==> config.mk <==
export PLATFORM = ihp-sg13g2
export DESIGN_NAME = branch_pred_sched
export DESIGN_NICKNAME = d
export VERILOG_FILES = /design/src/rtl/branch_pkg.sv /design/src/rtl/branch_upd_queue.sv /design/src/rtl/branch_pred_sched.sv
export SDC_FILE = /design/constraint.sdc
export NUM_CORES = 1
export LEC_CHECK = 0
export BUFFER_PORTS_ARGS = -buffer_cell sg13g2_buf_2
export CORE_AREA = 22 22 227 230
export CTS_CLUSTER_SIZE = 4
export DETAILED_ROUTE_END_ITERATION = 10
export DIE_AREA = 0 0 249 252
export PLACE_DENSITY = 0.56
export SLEW_MARGIN = 20
export SYNTH_ARGS = -nofsm -noshare
export SYNTH_HDL_FRONTEND = slang
export SYNTH_SLANG_ARGS = --single-unit
==> constraint.sdc <==
create_clock -name clk -period 1.3 [get_ports clk]
set_input_delay 0.26 -clock clk [delete_from_list [all_inputs] [get_ports clk]]
set_output_delay 0.26 -clock clk [all_outputs]
set_load 0.1 [all_outputs]
==> src/rtl/branch_pkg.sv <==
// Shared types for the gshare predictor access scheduler.
package branch_pkg;

   // One buffered resolution update waiting for the predictor port.
   typedef struct packed {
      logic [31:0] pc;
      logic        taken;
   } upd_entry_t;

   // Owner of the predictor port in a given cycle.
   typedef enum logic [1:0] {
      GRANT_IDLE,
      GRANT_LKUP,
      GRANT_UPD
   } grant_t;

endpackage

==> src/rtl/branch_upd_queue.sv <==
// In-order circular FIFO of pending predictor updates.
module branch_upd_queue
   import branch_pkg::*;
#(
   parameter int unsigned DEPTH = 4
) (
   input  logic                   clk,
   input  logic                   reset,
   input  logic                   enq,
   input  upd_entry_t             enq_data,
   input  logic                   deq,
   output upd_entry_t             head,
   output logic                   full,
   output logic                   empty,
   output logic [$clog2(DEPTH):0] count
);

   localparam int unsigned PW = $clog2(DEPTH);

   upd_entry_t        mem_q [DEPTH];
   logic [PW-1:0]     wr_ptr_q, wr_ptr_d;
   logic [PW-1:0]     rd_ptr_q, rd_ptr_d;
   logic [PW:0]       count_q, count_d;

   assign head  = mem_q[rd_ptr_q];
   assign full  = (count_q == (PW+1)'(DEPTH));
   assign empty = (count_q == '0);
   assign count = count_q;

   // Pointer and occupancy next state; pointers wrap at the power-of-two depth.
   always_comb begin
      wr_ptr_d = wr_ptr_q;
      rd_ptr_d = rd_ptr_q;
      count_d  = count_q;
      if (enq) wr_ptr_d = wr_ptr_q + PW'(1);
      if (deq) rd_ptr_d = rd_ptr_q + PW'(1);
      if (enq && !deq)      count_d = count_q + (PW+1)'(1);
      else if (!enq && deq) count_d = count_q - (PW+1)'(1);
   end

   // Control state with synchronous reset.
   always_ff @(posedge clk) begin
      if (reset) begin
         wr_ptr_q <= '0;
         rd_ptr_q <= '0;
         count_q  <= '0;
      end else begin
         wr_ptr_q <= wr_ptr_d;
         rd_ptr_q <= rd_ptr_d;
         count_q  <= count_d;
      end
   end

   // Storage needs no reset; occupancy decides what is valid.
   always_ff @(posedge clk) begin
      if (enq) mem_q[wr_ptr_q] <= enq_data;
   end

endmodule

==> src/rtl/branch_pred_sched.sv <==
// Arbitrates the single predictor port between fetch lookups and queued updates.
module branch_pred_sched
   import branch_pkg::*;
#(
   parameter int unsigned UPD_QUEUE_DEPTH = 4,
   parameter int unsigned MAX_DEFER       = 3
) (
   input  logic                             clk,
   input  logic                             reset,
   input  logic                             lkup_req_val,
   output logic                             lkup_req_rdy,
   input  logic [31:0]                      lkup_req_pc,
   output logic                             lkup_resp_val,
   input  logic                             lkup_resp_rdy,
   output logic                             lkup_resp_taken,
   input  logic                             upd_req_val,
   output logic                             upd_req_rdy,
   input  logic [31:0]                      upd_req_pc,
   input  logic                             upd_req_taken,
   output logic [31:0]                      bp_pc,
   output logic                             bp_update_en,
   output logic                             bp_update_val,
   input  logic                             bp_prediction,
   output logic [$clog2(UPD_QUEUE_DEPTH):0] upd_count
);

   localparam int unsigned DW = $clog2(MAX_DEFER + 1);
   localparam logic [DW-1:0] MaxDefer = DW'(MAX_DEFER);

   grant_t          grant;
   logic            lkup_ok;
   logic            q_full, q_empty, q_enq, q_deq;
   upd_entry_t      q_head, q_in;
   logic            resp_val_q, resp_val_d;
   logic            resp_taken_q, resp_taken_d;
   logic [DW-1:0]   defer_q, defer_d;

   assign q_in         = '{pc: upd_req_pc, taken: upd_req_taken};
   // No pass-through: a slot freed by this cycle's dequeue is not reusable yet.
   assign upd_req_rdy  = !reset && !q_full;
   assign q_enq        = upd_req_val && upd_req_rdy;
   assign q_deq        = (grant == GRANT_UPD);
   assign lkup_req_rdy = (grant == GRANT_LKUP);
   assign lkup_resp_val   = resp_val_q;
   assign lkup_resp_taken = resp_taken_q;

   branch_upd_queue #(
      .DEPTH (UPD_QUEUE_DEPTH)
   ) u_queue (
      .clk      (clk),
      .reset    (reset),
      .enq      (q_enq),
      .enq_data (q_in),
      .deq      (q_deq),
      .head     (q_head),
      .full     (q_full),
      .empty    (q_empty),
      .count    (upd_count)
   );

   // Grant selection: updates win when forced or when no lookup can proceed.
   always_comb begin
      lkup_ok = lkup_req_val && (!resp_val_q || lkup_resp_rdy);
      grant   = GRANT_IDLE;
      if (reset) begin
         grant = GRANT_IDLE;
      end else if (!q_empty && (q_full || defer_q == MaxDefer || !lkup_ok)) begin
         grant = GRANT_UPD;
      end else if (lkup_ok) begin
         grant = GRANT_LKUP;
      end
   end

   // Predictor port drive for the granted requester.
   always_comb begin
      bp_pc         = '0;
      bp_update_en  = 1'b0;
      bp_update_val = 1'b0;
      unique case (grant)
         GRANT_UPD: begin
            bp_pc         = q_head.pc;
            bp_update_en  = 1'b1;
            bp_update_val = q_head.taken;
         end
         GRANT_LKUP: bp_pc = lkup_req_pc;
         default: ;
      endcase
   end

   // Response register and defer counter next state.
   always_comb begin
      resp_val_d   = resp_val_q;
      resp_taken_d = resp_taken_q;
      if (grant == GRANT_LKUP) begin
         resp_val_d   = 1'b1;
         resp_taken_d = bp_prediction;
      end else if (resp_val_q && lkup_resp_rdy) begin
         resp_val_d = 1'b0;
      end
      defer_d = defer_q;
      if (grant == GRANT_UPD || q_empty) begin
         defer_d = '0;
      end else if (defer_q != MaxDefer) begin
         defer_d = defer_q + DW'(1);
      end
   end

   // Scheduler state with synchronous reset.
   always_ff @(posedge clk) begin
      if (reset) begin
         resp_val_q   <= 1'b0;
         resp_taken_q <= 1'b0;
         defer_q      <= '0;
      end else begin
         resp_val_q   <= resp_val_d;
         resp_taken_q <= resp_taken_d;
         defer_q      <= defer_d;
      end
   end

endmodule

### After elaboration in Yosys (flattened, before gate mapping)

Memories as Yosys holds them, arrays and structs flattened. A register that Yosys moved wholly into a read port is not among the register bits.
Index checks and enable logic that the tools add are counted.

| word-level totals | value |
|---|---|
| register bits after elaboration | 11 |
| bits in writable memories | 132 |
| input bits | 71 |
| output and inout bits | 41 |
| logic and storage cells | 53 |
| memories | 1 |

Memories:

| memory | depth | width | read ports | clocked after memory_dff | wr ports | RTL line | RTL |
|---|---|---|---|---|---|---|---|
| u_queue.mem_q | 4 | 33 | 1 | 1 | 1 | branch_upd_queue.sv:20 | `upd_entry_t mem_q [DEPTH];` |

| cells by class | value |
|---|---|
| add/subtract/negate cells | 5 |
| equal/unequal tests | 5 |
| mux-type cells | 14 |
| reductions and logical operators | 22 |

Operators by type and width:

| cell | count |
|---|---|
| case mux 32 bit (2 select lines) | 1 |
| two-way mux 2 bit | 4 |
| logical AND 1 bit | 7 |
| logical NOT 1 bit | 7 |
| two-way mux 1 bit | 7 |
| adder 2 x 1 -> 2 bit (second input constant) | 3 |
| two-way mux 3 bit | 2 |
| equality test 2 bit (second input constant) | 2 |
| logical OR 1 bit | 4 |
| nonzero test 2 bit | 2 |
| adder 3 x 1 -> 3 bit (second input constant) | 1 |
| equality test 3 bit (second input constant) | 1 |
| logical NOT 3 bit | 1 |
| subtractor 3 x 1 -> 3 bit (second input constant) | 1 |
| equality test 2 x 1 -> 1 bit (second input constant) | 1 |
| inequality test 2 bit (second input constant) | 1 |
| OR reduction 2 bit | 1 |

### Longest topological paths before layout

| logic depth | value |
|---|---|
| depth in word-level cells | 12 |
| mapped depth | 8 |

### Modules after synthesis

A second synthesis with hierarchy kept.

| second synthesis, totals | value |
|---|---|
| cells, all modules | 510 |
| area, all modules | 13283.8 µm² |

Modules (own cells, without submodules):

| module | times used | cells an instance | area an instance (µm²) | seq. area each (µm²) |
|---|---|---|---|---|
| branch_upd_queue | 1 | 368 | 11668.4 | 6907.4 |
| branch_pred_sched | 1 | 142 | 1615.4 | 196.0 |

### Least setup slack after synthesis

No wires, ideal clock.

| timing path | value |
|---|---|
| kind | register to output |
| from | reg u_queue.count_q[0], in the netlist u_queue.count[0] |
| to | out bp_pc[23] |
| arrival | 1722 ps |
| required time | 1040 ps |
| slack | -682 ps |
| cell stages (with the launch flop) | 8 |
| path buffers | 2 |
| path through | dfrbpq_1 -> buf_8 -> or2_1 -> mux2_1 -> nor3_2 -> buf_8 -> a22oi_1 -> inv_1 |

| on the way | value |
|---|---|
| cells in the longest elaborated chain, start to end | 8 |
| elaborated cells between the ends (all ways) | 11 |
| classes of those cells | eq/ne (3); mux (3); reduce/logical (5) |

RTL lines:

| element | RTL line | RTL |
|---|---|---|
| start: declaration | branch_upd_queue.sv:23 | `logic [PW:0] count_q, count_d;` |
| start signal: assignment | branch_upd_queue.sv:50 | `count_q <= count_d;` |
| equality test 3 bit | branch_upd_queue.sv:26 | `assign full = (count_q == (PW+1)'(DEPTH));` |
| logical OR 1 bit (2 in series) | branch_pred_sched.sv:67 | `end else if (!q_empty && (q_full \|\| defer_q == MaxDefer \|\| !lkup_ok)) begin` |
| logical AND 1 bit (*) | branch_pred_sched.sv:67 |  |
| two-way mux 2 bit (*) | branch_pred_sched.sv:67 |  |
| two-way mux 2 bit (*) | branch_pred_sched.sv:65 | `if (reset) begin` |
| equality test 2 x 1 -> 1 bit (*) | - |  |
| named net lkup_req_rdy | branch_pred_sched.sv:11 | `output logic lkup_req_rdy,` |
| case mux 32 bit (2 select lines) (*) | branch_pred_sched.sv:79 | `unique case (grant)` |
| end: declaration | branch_pred_sched.sv:20 | `output logic [31:0] bp_pc,` |

The timed path passes the listed nets; every way through them passes the cells marked *.

### Worst setup path after layout

| timing path | value |
|---|---|
| from | reg u_queue.count_q[0], in the netlist u_queue.count[0] |
| to | out bp_pc[15] |

| on the way | value |
|---|---|
| cells in the longest elaborated chain, start to end | 8 |
| elaborated cells between the ends (all ways) | 11 |
| classes of those cells | eq/ne (3); mux (3); reduce/logical (5) |

RTL lines:

| element | RTL line |
|---|---|
| equality test 3 bit | branch_upd_queue.sv:26 |
| logical OR 1 bit (2 in series) | branch_pred_sched.sv:67 |
| logical AND 1 bit (*) | branch_pred_sched.sv:67 |
| two-way mux 2 bit (*) | branch_pred_sched.sv:67 |
| two-way mux 2 bit (*) | branch_pred_sched.sv:65 |
| equality test 2 x 1 -> 1 bit / equality test 2 bit (equally long branches) | branch_pred_sched.sv:79 |
| case mux 32 bit (2 select lines) (*) | branch_pred_sched.sv:79 |

Mark *: on every way between the ends. The rest lies on a longest branch, timed or not.

==> metrics.csv <==
stage;metric;value;unit
status;outcome;finished with violations;
status;failing checks;fanout limit, setup timing;
min_path;worst hold endpoint;u_queue.count[2];
floorplan;Tapcell Cnt;0;
logic_synthesis;Yosys top cell area share;57.3;%
worst_setup_path;crit path cell chain;or2_1 -> buf_1 -> nand4_1 -> buf_2 -> nand2_2 -> inv_8 -> buf_8 -> buf_1 -> a22oi_1 -> inv_4 -> buf_16;
drt;via count;4383;
floorplan;Starting Density;29.7;%
drt;Metal3 WL post-DR;11400;um
logic_synthesis;main flop type after synthesis;dfrbpq_1;
grt;Tot GR Track Use;5.21;%
finish;area occupied by registers;7110;um^2
worst_setup_path;FF-to-FF path depth;10;
cts;# hold bufs at CTS;0;
drt;WL Metal2;12700;um
drt;Final ANT Viol Nets;0;
finish;most common cell after layout, fill and taps aside;tiehi;
floorplan;CORE AREA;41700;um^2
timing;RSZ-0062 raised after global routing;yes;
worst_setup_path;worst r2r src;u_queue.count[0];
cts;Max Root-Sink Buffers;3;
floorplan;die area;62700;um^2
min_path;Hold Crit Class;input port to flip-flop;
power;combinational power share;29.6;%
floorplan;site row count;54;
min_path;Worst Hold Depth;2;
drt;vias per inst;5.19;
logic_synthesis;Seq cells post-synth;145;
worst_setup_path;highest cell delay on the worst timing path;0.18;ns
placed_design;placed cell count;766;
worst_setup_path;end of the worst register-to-register path;u_queue.mem_q[1][18];
floorplan;die width;249;um
finish;final design utilization;44.3;%
power;Clock power frac;28.1;%
worst_setup_path;CP Class;flip-flop to primary output;
worst_setup_path;critical path required time;1.04;ns
timing;fin crit period;1.74;ns
drt;DR iter-0 viols;134;
grt;first-pass GRT wire length;36500;um
worst_setup_path;most used cell along the critical path;buf_1;
grt;grt total ovfl;0;
worst_setup_path;buffer and inverter count on the worst path;7;
timing;Final Max Tran Viols;0;
finish;nets;903;
cts;worst skew pair latency;0.37;ns
worst_setup_path;Critical Path Source Type;flip-flop;
floorplan;Die Ht;252;um
drt;First-pass DRT Iterations;4;
logic_synthesis;Avg Cell Area, Syn;26.7;um^2
logic_synthesis;Mapped Area;12400;um^2
grt;vias in the first global route;5037;
finish;share of cells above drive strength 1;31.7;%
logic_synthesis;Synthesis Warnings;1;
finish;number of diodes;0;
worst_setup_path;crit path launch;u_queue.count[0];
cts;CTS root buffer;buf_8;
worst_setup_path;CP endpoint kind;primary output;
timing;final hold vios;0;
finish;Layout Cells excl Fill;845;
floorplan;Ports;112;
timing;Slew @ Worst Pin;0.217;ns
power;Pwr Density;1020;nW/um^2
job;max cap viols;0;
logic_synthesis;Gate Count Post-Synth;465;
finish;commonest cells after routing, fill and taps aside;tiehi, dfrbpq_1, mux2_1;
power;Net Sw Frac;23.7;%
drt;DRC errors left;0;
timing;Final setup viols;81;
drt;DR WL/cell;28.6;um
placed_design;IO Port Bufs;111;
worst_setup_path;crit-path leading delay family;buffers and inverters;
cts;CTS tree;built;
placed_design;Final GP Congestion;0.512;
timing;max-fanout violation count;1;
logic_synthesis;Area contributors post-synth;dfrbpq_1, mux2_1, mux4_1, a22oi_1, buf_8;
placed_design;placed inst area;16600;um^2
finish;post-route cell area;18500;um^2
logic_synthesis;Yosys cell types;31;
logic_synthesis;Yosys top cell by area;dfrbpq_1;
finish;filler instances;2405;
power;Static Leak;1630;nW
grt;initial antenna violation count;0;
cts;clk sinks;145;
power;Peak VDD IR;9.61;mV
worst_setup_path;WP data arrival;1.48;ns
drt;Post-Route WL;24200;um
drt;DR WL Metal4;37;um
power;Internal;0.0143;W
finish;multi-input logic area;4570;um^2
timing;setup_tns;-15.03;ns
power;sequential share of power;42.3;%
worst_setup_path;Reg2Reg Setup Slack;-0.03;ns
cts;H-tree level count;5;
cts;Num CTS Buffers;49;
cts;Clock Pin Slew Worst Setup and Hold Paths;0.02;ns
worst_setup_path;Worst Path Max Fanout;7;
timing;Clock Skew;0.00472;ns
power;Sw Pwr;0.00446;W
min_path;Hold Crit Start;reset;
timing;Final Cycle Share;134;%
logic_synthesis;post-synthesis sequential area ratio;57.3;%
worst_setup_path;critical path's slowest cell;dfrbpq_2;
finish;Area growth syn-to-layout;49.2;%
grt;largest net degree at the start of global routing;17;
timing;Final Worst Setup Slack;-0.438;ns
timing;FMAX;575;MHz
timing;Slew headroom;91.3;%
placed_design;post-DP HPWL;18400;um
## what timing repair did
item / in CTS / in global routing
setup buffers: 4 / 13
gates resized for setup: 17 / 10
pin swaps: 11 / 14
hold endpoints to repair: 0 / 0
setup endpoints to repair: 69 / 143
## worst max-delay path by stage
stage	to	slack, ns	cells after the start
after floorplan	bp_pc[22]	-0.35	7
after global placement	bp_pc[23]	-0.11	9
after detailed placement	bp_pc[15]	-0.13	10
after CTS	bp_pc[15]	-0.46	8
after global routing	bp_pc[15]	-0.56	11
final	bp_pc[15]	-0.44	11
## stage by stage
stage / hold WS (ns) / power [W] / setup slack [ns]
after floorplan: 0.277 / 0.0112 / -0.348
after global placement: 0.308 / 0.0134 / -0.114
after detailed placement: 0.310 / 0.0135 / -0.128
after CTS: 0.0566 / 0.0189 / -0.459
after global routing: 0.0653 / 0.0195 / -0.556
final: 0.0958 / 0.0188 / -0.438
## metal layers
| metal | part of all wire, % | vias up | global-route usage [%] |
|---|---|---|---|
| Metal5 | 0 | - | 0 |
| Metal4 | 0.15 | 0 | 0 |
| Metal1 | - | 2450 | - |
| Metal2 | 53 | 1923 | 11.8 |
| Metal3 | 47 | 10 | 9.22 |
## power by group through the flow
stage          Combinational [W]  Clock (W)  Sequential, W
6_report                 0.00557    0.00528        0.00795
5_1_grt                  0.00586    0.00559        0.00805
4_1_cts                  0.00558    0.00536        0.00797
3_5_place_dp             0.00544          0        0.00802
3_3_place_gp             0.00542          0        0.00800
2_1_floorplan            0.00325          0        0.00798
## worst reg2reg max path, stage delays in order, from the launching register on
cell and delay (ns):
dfrbpq_2 0.18, buf_2 0.13, nor2_2 0.07, buf_2 0.08
buf_1 0.08, a21oi_2 0.12, nand2_2 0.08, or2_1 0.15
buf_8 0.11, buf_8 0.09, mux2_1 0.13
## sequential cells by signal, indices dropped and copies added, names as in the netlist, named ones only
name,count
lkup_resp_val,1
u_queue.mem_q,132
defer_q,2
u_queue.wr_ptr_q,2
u_queue.rd_ptr_q,2
u_queue.count,3
lkup_resp_taken,1
## logic make-up after synthesis
group	Yosys count	share of synthesized area, %
XOR/XNOR	7	0.820
multiplexers	168	29.9
AND/OR/NAND/NOR	32	2.45
buffers and inverters	71	5.90
AO/OA/AOI/OAI	41	3.53
other	1	0.0586
flip-flops	145	57.3
## Yosys cell counts, types with 2 or more instances
| cell | number |
|---|---|
| a21oi_1 | 6 |
| a22oi_1 | 32 |
| and2_1 | 3 |
| buf_1 | 8 |
| buf_2 | 7 |
| buf_4 | 5 |
| buf_8 | 14 |
| dfrbpq_1 | 145 |
| inv_1 | 36 |
| mux2_1 | 135 |
| mux4_1 | 33 |
| nand2_1 | 4 |
| nand2_2 | 2 |
| nand2b_1 | 2 |
| nand3_1 | 2 |
| nand4_1 | 2 |
| nor2_1 | 6 |
| nor4_1 | 3 |
| or2_1 | 3 |
| xnor2_1 | 6 |
## final cells by class
cell class,instances,area share (%)
Clock buffer,49,8.14
Multi-Input combinational cell,248,24.7
Inverter,37,2.10
Tie cell,145,5.69
Sequential cell,145,38.5
Clock inverter,15,0.442
Timing Repair Buffer,206,20.5
No activity file was read; power rests on OpenSTA's default activity.
